File: config.mk
export PLATFORM = ihp-sg13g2
export DESIGN_NAME = board_scanner
export DESIGN_NICKNAME = d
export VERILOG_FILES = /design/src/rtl/board_scanner.sv
export SDC_FILE = /design/constraint.sdc
export NUM_CORES = 1
export LEC_CHECK = 0
export BUFFER_PORTS_ARGS = -buffer_cell sg13g2_buf_2
export CORE_ASPECT_RATIO = 1.2
export CORE_MARGIN = 20
export CORE_UTILIZATION = 59
export DETAILED_ROUTE_END_ITERATION = 6
export PLACE_DENSITY = 0.81
export SLEW_MARGIN = 30
export SYNTH_ARGS = -nofsm -noshare
export SYNTH_HDL_FRONTEND = slang
export SYNTH_SLANG_ARGS = --single-unit
export TNS_END_PERCENT = 100
File: constraint.sdc
create_clock -name clk -period 1.95 [get_ports clk]
set_clock_uncertainty 0.1 [all_clocks]
set_input_delay 0 -clock clk [delete_from_list [all_inputs] [get_ports clk]]
set_output_delay 0 -clock clk [all_outputs]
set_load 0.005 [all_outputs]
File: src/rtl/board_scanner.sv
// Reads the nine 3x3 board cells, evaluates the eight win lines and reports win/draw/none.
// Latency: start to done = 18 + READ_LAT cycles. No backpressure: start while busy is dropped.
// BOARD_SCANNER_WIN_MASK_EN: when defined, win_mask reports the winning line; otherwise it is tied to 0.
module board_scanner #(
    parameter int ADDR_W   = 4,
    parameter int DATA_W   = 2,
    parameter int READ_LAT = 1
) (
    input  logic              clk,
    input  logic              rst,
    input  logic              start,
    output logic [ADDR_W-1:0] rd_addr,
    input  logic [DATA_W-1:0] rd_data,
    output logic              busy,
    output logic              done,
    output logic [1:0]        result,
    output logic [8:0]        win_mask
);

    typedef enum logic [1:0] {IDLE, FETCH, EVAL, DONE} stateT;

    stateT               state;
    logic                issuing;
    logic [READ_LAT-1:0] vldPipe;
    logic [3:0]          capIdx;
    logic [2:0]          lineIdx;
    logic [DATA_W-1:0]   snapshot [9];
    logic                found;
    logic [DATA_W-1:0]   foundVal;

    logic [3:0]          idxA, idxB, idxC;
    logic [DATA_W-1:0]   cellA, cellB, cellC;
    logic                lineMatch, allFilled, effFound;
    logic [DATA_W-1:0]   effVal;

    // Fixed evaluation order: rows, columns, diagonal, anti-diagonal.
    always_comb begin
        idxA = 4'd0; idxB = 4'd1; idxC = 4'd2;
        case (lineIdx)
            3'd0: begin idxA = 4'd0; idxB = 4'd1; idxC = 4'd2; end
            3'd1: begin idxA = 4'd3; idxB = 4'd4; idxC = 4'd5; end
            3'd2: begin idxA = 4'd6; idxB = 4'd7; idxC = 4'd8; end
            3'd3: begin idxA = 4'd0; idxB = 4'd3; idxC = 4'd6; end
            3'd4: begin idxA = 4'd1; idxB = 4'd4; idxC = 4'd7; end
            3'd5: begin idxA = 4'd2; idxB = 4'd5; idxC = 4'd8; end
            3'd6: begin idxA = 4'd0; idxB = 4'd4; idxC = 4'd8; end
            default: begin idxA = 4'd2; idxB = 4'd4; idxC = 4'd6; end
        endcase
    end

    assign cellA     = snapshot[idxA];
    assign cellB     = snapshot[idxB];
    assign cellC     = snapshot[idxC];
    assign lineMatch = (cellA == cellB) && (cellB == cellC) &&
                       ((cellA == DATA_W'(1)) || (cellA == DATA_W'(2)));
    assign effFound  = found || lineMatch;
    assign effVal    = found ? foundVal : cellA;

    always_comb begin
        allFilled = 1'b1;
        for (int i = 0; i < 9; i++) begin
            if (snapshot[i] == '0) allFilled = 1'b0;
        end
    end

`ifdef BOARD_SCANNER_WIN_MASK_EN
    logic [8:0] lineMask, foundMask, effMask, winMaskQ;
    assign lineMask = (9'd1 << idxA) | (9'd1 << idxB) | (9'd1 << idxC);
    assign effMask  = found ? foundMask : lineMask;
    assign win_mask = winMaskQ;
`else
    assign win_mask = 9'd0;
`endif

    always_ff @(posedge clk) begin
        if (rst) begin
            state    <= IDLE;
            rd_addr  <= '0;
            issuing  <= 1'b0;
            vldPipe  <= '0;
            capIdx   <= 4'd0;
            lineIdx  <= 3'd0;
            found    <= 1'b0;
            foundVal <= '0;
            busy     <= 1'b0;
            done     <= 1'b0;
            result   <= 2'b00;
            for (int i = 0; i < 9; i++) snapshot[i] <= '0;
`ifdef BOARD_SCANNER_WIN_MASK_EN
            foundMask <= 9'd0;
            winMaskQ  <= 9'd0;
`endif
        end else begin
            // vldPipe[READ_LAT-1] marks the cycle rd_data answers a valid address.
            for (int i = READ_LAT - 1; i > 0; i--) vldPipe[i] <= vldPipe[i-1];
            vldPipe[0] <= issuing;

            case (state)
                IDLE: begin
                    rd_addr <= '0;
                    if (start) begin
                        state   <= FETCH;
                        busy    <= 1'b1;
                        issuing <= 1'b1;
                        capIdx  <= 4'd0;
                        found   <= 1'b0;
                    end
                end
                FETCH: begin
                    if (issuing) begin
                        if (rd_addr == ADDR_W'(8)) begin
                            rd_addr <= '0;
                            issuing <= 1'b0;
                        end else begin
                            rd_addr <= rd_addr + ADDR_W'(1);
                        end
                    end
                    if (vldPipe[READ_LAT-1]) begin
                        snapshot[capIdx] <= rd_data;
                        if (capIdx == 4'd8) begin
                            state   <= EVAL;
                            lineIdx <= 3'd0;
                        end else begin
                            capIdx <= capIdx + 4'd1;
                        end
                    end
                end
                EVAL: begin
                    if (!found && lineMatch) begin
                        found    <= 1'b1;
                        foundVal <= cellA;
`ifdef BOARD_SCANNER_WIN_MASK_EN
                        foundMask <= lineMask;
`endif
                    end
                    // Outputs are registered on the way into DONE so they are visible with the pulse.
                    if (lineIdx == 3'd7) begin
                        state  <= DONE;
                        done   <= 1'b1;
                        result <= effFound ? 2'(effVal) : (allFilled ? 2'b11 : 2'b00);
`ifdef BOARD_SCANNER_WIN_MASK_EN
                        winMaskQ <= effFound ? effMask : 9'd0;
`endif
                    end else begin
                        lineIdx <= lineIdx + 3'd1;
                    end
                end
                default: begin
                    done  <= 1'b0;
                    busy  <= 1'b0;
                    state <= IDLE;
                end
            endcase
        end
    end

endmodule

==> impl_metrics.py, run 1 <==
metrics = {
    "clock_tree": {
        "clkLatencyLatePin_ns": 0.23,
        "clock-sinks": 42,
        "cts-root-buf": "buf_4",
        "cts_max_level": 3,
        "clk_path_buf_depth": 2,
        "numCtsBuffers": 9,
        "cts.clk_slew.worst_paths_ns": 0.05,
        "cts_tree": "done",
        "ctsResizeCount": 0,
    },
    "worst_setup_path": {
        "crit_chain": "buf_1 > nor2b_1 > a221oi_1 > o21ai_1 > and4_1 > nand3_1 > a21o_1 > a21oi_2",
        "startpoint_type": "flip-flop",
        "cp_top_family": "simple AND/OR/NAND/NOR gates",
        "worstPathArrival_ns": 1.72,
        "cpMaxStageDelayCell": "dfrbpq_1",
        "cp_num_buf_inv": 1,
        "cp-end-kind": "flip-flop",
        "crit_fanout": 8,
        "path_class": "reg -> reg",
        "max_stage_delay_ns": 0.27,
        "cp_data_required_time_ns": 1.95,
    },
    "final_layout": {
        "final_cells": 426,
        "fin_nets": 427,
        "diodes": 0,
        "drive_above_1_share_pct": 5.63,
        "area_delta_synth_final_pct": 11.9,
        "n_fill_cell": 429,
    },
    "floorplan": {
        "start_util_pct": 63.0,
        "well_tap_count": 0,
        "core_area_um2": 7850,
        "dieArea_um2": 17300,
        "rows": 25,
        "num_io_pins": 22,
        "die_x_um": 124,
        "die_h_um": 140,
    },
    "placement": {
        "place_hpwl_mm": 7.06,
        "gp_congestion": 0.519,
        "dp.cells": 407,
        "io_buffers": 12,
    },
    "sta": {
        "hold_viol": 0,
        "finalSetupTns_ns": 0,
        "slew_viol_final": 0,
        "setup_viol": 0,
        "worst_pin_slew_ns": 0.394,
        "finalCritPeriodShare_pct": 88.0,
        "slew_headroom_pct": 84.3,
        "fmax_mhz": 583,
        "drv_fanout": 0,
        "rsz0062_at_grt": "false",
        "period_minus_slack_ns": 1.72,
    },
    "min_path": {
        "worstHoldPathType": "reg -> reg",
    },
    "synth": {
        "ys_top_cells_by_count": "52 x nand2_1, 42 x dfrbpq_1, 42 x o21ai_1, 30 x nor2_1, 22 x nor2b_1",
        "synth_cell_types": 33,
        "synth_top_area_cell": "dfrbpq_1",
        "yosysWarnings": 1,
        "yosysMostFrequentCell": "nand2_1",
        "synth_area_leaders": "dfrbpq_1 42%, o21ai_1 7.7%, nand2_1 7.6%",
        "synthFlopType": "dfrbpq_1",
        "synth_top_area_share_pct": 41.6,
        "synth_area_um2": 4940,
        "ys_ff_latch": 42,
        "netlist_instances": 351,
        "ys_seq_area_share_pct": 41.6,
        "syn_area_per_cell_um2": 14.1,
    },
    "power": {
        "ir_drop_mv": 2.99,
        "p_leak_nw": 156,
        "finalPower_mw": 1.63,
        "power_density_nw_per_um2": 294,
    },
    "detailed_routing": {
        "wl_mm": 9.06,
        "vias": 2522,
        "drt_first_pass_iters": 4,
        "antenna_left": 0,
        "drc_errors": 0,
        "drtIter0Drc": 168,
        "wl_per_cell_um": 21.3,
        "vias_per_cell": 5.92,
    },
    "grt": {
        "grtUsagemetal3_pct": 10.5,
        "grt_pass1_vias": 2463,
        "grt_overflow": 0,
        "grt_pass1_wl_mm": 14.5,
        "grt_max_degree": 9,
        "grt_usage_pct": 7.44,
        "antenna_found_initial": 0,
        "top_usage_layer": "Metal2",
        "metal4_usage_pct": 0.0823,
        "grtUsagemetal2_pct": 20.4,
    },
    "flow_run": {
        "cap_violations": 0,
    },
    "run_status": {
        "status": "complete, no violations",
    },
}
==> cell usage in the layout, fill, tap and decap left out, types with 10 or more instances in the layout <==
| cell | n |
|---|---|
| buf_2 | 12 |
| a21oi_1 | 21 |
| nor2_1 | 30 |
| o21ai_1 | 42 |
| inv_1 | 22 |
| buf_1 | 22 |
| and2_1 | 10 |
| nand2_1 | 52 |
| dfrbpq_1 | 42 |
| nor2b_1 | 22 |
| tiehi | 42 |
| nand3_1 | 13 |
==> worst min-delay path: stages, from the launching register on <==
cell and delay [ns]:
dfrbpq_1 0.18, inv_1 0.03, a221oi_1 0.06
==> final cells by class <==
cell class                 count  area (µm²)  share of cell area, %
clock inverter                 6        32.7                  0.591
sequential                    42        2060                   37.2
clock buffer                   9         131                   2.36
inverter                      16        87.1                   1.58
timing repair buffer          38         334                   6.04
tie                           51         370                   6.70
multi-input combinational    264        2510                   45.5
==> sequential cells by signal, summed over array words and instances, names as in the netlist <==
| name | cells |
|---|---|
| state | 2 |
| busy | 1 |
| result | 2 |
| snapshot | 20 |
| capIdx | 4 |
| foundVal | 2 |
| issuing | 1 |
| done | 1 |
| vldPipe | 1 |
| found | 1 |
| rd_addr | 4 |
| lineIdx | 3 |
==> layer usage <==
| metal | vias to the layer above | part of all wire (%) | routed length (µm) |
|---|---|---|---|
| Metal5 | - | 0 | 0 |
| Metal4 | 0 | 5.4 | 488 |
| Metal3 | 74 | 41 | 3700 |
| Metal2 | 1119 | 54 | 4870 |
| Metal1 | 1329 | - | - |
==> power by group <==
part / internal (mW) / total, mW / switching, mW
Clock: 0.179 / 0.382 / 0.203
Sequential: 1.17 / 1.17 / 0.00666
Combinational: 0.0232 / 0.0699 / 0.0466
Total: 1.37 / 1.63 / 0.257
==> worst paths after layout <==
check / from / endpoint / slack, ns / cells past startpoint
setup / recovery: lineIdx[0] / found / 0.23 / 8
hold reg to reg: done / done / 0.21 / 2
setup reg to reg: lineIdx[0] / found / 0.23 / 8
hold / removal: done / done / 0.21 / 2
==> stage by stage <==
stage / setup WS, ns / hold WS (ns) / util [%] / instance area (µm²)
finish: 0.235 / 0.207 / 70.4 / 5530
global route: 0.117 / 0.228 / 70.4 / 5530
CTS: 0.263 / 0.214 / 70.4 / 5530
detailed placement: 0.287 / 0.0939 / 67.5 / 5300
global placement: 0.362 / 0.0884 / 67.5 / 5300
floorplan: 0.568 / 0.0108 / - / 5300
==> kinds of logic (layout without fill, tap and decap cells) <==
group / Yosys count / count (layout) / synth area share [%]
simple gates: 171 / 171 / 30.1
compound gates: 84 / 84 / 17.2
buf+inv: 43 / 69 / 7.16
flops: 42 / 42 / 41.6
mux: 8 / 8 / 3.34
other cells: 2 / 51 / 0.294
xor+xnor: 1 / 1 / 0.294
==> what timing repair did <==
item,4_1_cts,5_1_grt
hold buffers,4,0
setup buffers,0,0
endpoints found under the hold margin,15,0
(Power assumes the default switching activity.)
==> inputs of run 2 (changes only) <==
--- a/config.mk
+++ b/config.mk
@@ -5,7 +5,7 @@
 export SDC_FILE = /design/constraint.sdc
 export NUM_CORES = 1
 export LEC_CHECK = 0
-export BUFFER_PORTS_ARGS = -buffer_cell sg13g2_buf_2
+export BUFFER_PORTS_ARGS = -buffer_cell sg13g2_buf_1
 export CORE_ASPECT_RATIO = 1.2
 export CORE_MARGIN = 20
 export CORE_UTILIZATION = 59
==> run 2 against run 1 <==
  * Die area unchanged
  * Global-route usage shrank 0.25 points
  * Flip-flop and latch count did not move
  * Core utilization is 0.23 points lower
  * Cell count did not move
  * Critical path depth increased by 1
  * Non-clock buffer count is the same
  * Combinational power fell by 3.0%
  * Clock-buffer cell count unchanged
  * Register-to-register slack is essentially flat
  * Total power decreased by 0.44%
  * Fmax increased by 0.73%
  * Highest routed layer is now Metal5
==> impl_metrics.py, run 2 (synthesized netlist as in run 1, its figures left out) <==
metrics = {
    "detailed_routing": {
        "antenna_left": 0,
        "vias": 2527,
        "drc_errors": 0,
        "vias_per_cell": 5.93,
        "drt_first_pass_iters": 4,
        "wl_per_cell_um": 20.6,
        "wl_mm": 8.78,
        "drtIter0Drc": 164,
    },
    "placement": {
        "place_ws_ns": 0.305,
        "gp_congestion": 0.516,
        "placed_area_um2": 5280,
        "io_buffers": 12,
        "place_hpwl_mm": 6.81,
    },
    "grt": {
        "top_usage_layer": "Metal2",
        "grt_max_degree": 9,
        "grtUsagemetal3_pct": 10.6,
        "metal4_usage_pct": 0.0549,
        "grt_overflow": 0,
        "antenna_found_initial": 0,
        "grt_usage_pct": 7.18,
        "grt_pass1_wl_mm": 14.2,
        "grtUsagemetal2_pct": 19.2,
        "grt_pass1_vias": 2383,
    },
    "worst_setup_path": {
        "path_common_cell": "o21ai_1",
        "crit_fanout": 8,
        "cp_num_buf_inv": 2,
        "cp_data_required_time_ns": 1.95,
        "startpoint_type": "flip-flop",
        "worstPathArrival_ns": 1.70,
        "max_stage_delay_ns": 0.26,
        "cp-end-kind": "flip-flop",
        "cpMaxStageDelayCell": "dfrbpq_1",
        "path_class": "reg -> reg",
        "cp_top_family": "simple AND/OR/NAND/NOR gates",
        "crit_chain": "buf_2 > buf_1 > nand2_1 > and3_1 > o21ai_1 > and4_1 > nand3_1 > o21ai_1 > a21oi_1",
    },
    "power": {
        "p_leak_nw": 165,
        "power_switching_uw": 251,
        "p_seq_share_pct": 72.5,
        "power_density_nw_per_um2": 294,
        "comb_power_share_pct": 4.2,
        "swShare_pct": 15.5,
        "ir_drop_mv": 3.83,
        "clockPowerShare_pct": 23.3,
        "p_int_mw": 1.37,
    },
    "sta": {
        "hold_viol": 0,
        "slew_headroom_pct": 82.8,
        "setup_viol": 0,
        "finalSetupTns_ns": 0,
        "finalCritPeriodShare_pct": 87.3,
        "rsz0062_at_grt": "false",
        "slew_viol_final": 0,
        "setup_slack_ns": 0.247,
        "drv_fanout": 0,
        "fmax_mhz": 587,
        "worst_pin_slew_ns": 0.430,
        "period_minus_slack_ns": 1.70,
    },
    "final_layout": {
        "stdcell_area_um2": 5510,
        "layout_common_cells": "52 x nand2_1, 42 x o21ai_1, 42 x dfrbpq_1, 42 x tiehi, 32 x buf_1",
        "largest_reg_flops": 20,
        "fin_nets": 427,
        "area_delta_synth_final_pct": 11.5,
        "fin_util_pct": 70.2,
        "diodes": 0,
        "regMostFlops": "snapshot",
        "drive_above_1_share_pct": 3.29,
        "top_regs": "snapshot x20, capIdx x4, rd_addr x4",
        "final_common_cell": "nand2_1",
    },
    "floorplan": {
        "core_area_um2": 7850,
        "die_h_um": 140,
        "die_x_um": 124,
        "num_io_pins": 22,
        "dieArea_um2": 17300,
        "well_tap_count": 0,
        "start_util_pct": 63.0,
        "rows": 25,
    },
    "clock_tree": {
        "cts-root-buf": "buf_4",
        "clkLatencyLatePin_ns": 0.23,
        "clock-sinks": 42,
        "numCtsBuffers": 9,
        "cts.clk_slew.worst_paths_ns": 0.05,
        "clk_path_buf_depth": 2,
        "cts_max_level": 3,
        "cts_tree": "done",
    },
    "min_path": {
        "worstHoldPathType": "reg -> reg",
    },
    "flow_run": {
        "cap_violations": 0,
    },
    "run_status": {
        "status": "complete, no violations",
    },
}
-- run 2: stage by stage --
stage	instances	hold slack [ns]	total power, mW
2_1_floorplan	400	0.0108	1.23
3_3_place_gp	407	0.106	1.25
3_5_place_dp	407	0.109	1.25
4_1_cts	426	0.214	1.62
5_1_grt	426	0.223	1.67
6_report	426	0.212	1.62
-- run 2: tightest hold or removal path, cell delays in order, from the launching register on --
cell and delay [ns]:
dfrbpq_1 0.19, inv_1 0.03, a221oi_1 0.05
-- run 2: routing by layer --
metal | share of wire [%] | vias up | wire (µm)
Metal1 | - | 1323 | -
Metal2 | 54 | 1120 | 4770
Metal3 | 41 | 80 | 3590
Metal4 | 4.5 | 4 | 394
Metal5 | 0.24 | - | 21
-- run 2: path summary, 6_finish.rpt --
path                   start          end  cells past startpoint  slack (ns)
hold reg to reg         done         done                      2        0.21
hold / removal          done         done                      2        0.21
setup / recovery  lineIdx[1]  foundVal[1]                      9        0.25
setup reg to reg  lineIdx[1]  foundVal[1]                      9        0.25
-- run 2: timing repair --
| item | in CTS | in global routing |
|---|---|---|
| setup buffers | 0 | 0 |
| hold buffers | 4 | 0 |
| resized for setup | 0 | 0 |
| setup endpoints to repair | 0 | 0 |
| hold endpoints to repair | 13 | 0 |
-- run 2: cell type report --
class                           instances  area, µm²
Clock buffer                            9        131
Inverter                               16       87.1
Fill cell                             392       2340
Sequential cell                        42       2060
Multi-Input combinational cell        264       2510
Tie cell                               51        370
Timing Repair Buffer                   38        316
Clock inverter                          6       32.7
-- run 2: power groups by stage --
stage / logic [mW] / registers [mW] / clock network (mW)
final: 0.0678 / 1.17 / 0.377
after global routing: 0.0768 / 1.17 / 0.420
after CTS: 0.0653 / 1.17 / 0.386
after detailed placement: 0.0600 / 1.19 / 0
after global placement: 0.0597 / 1.19 / 0
after floorplan: 0.0488 / 1.19 / 0
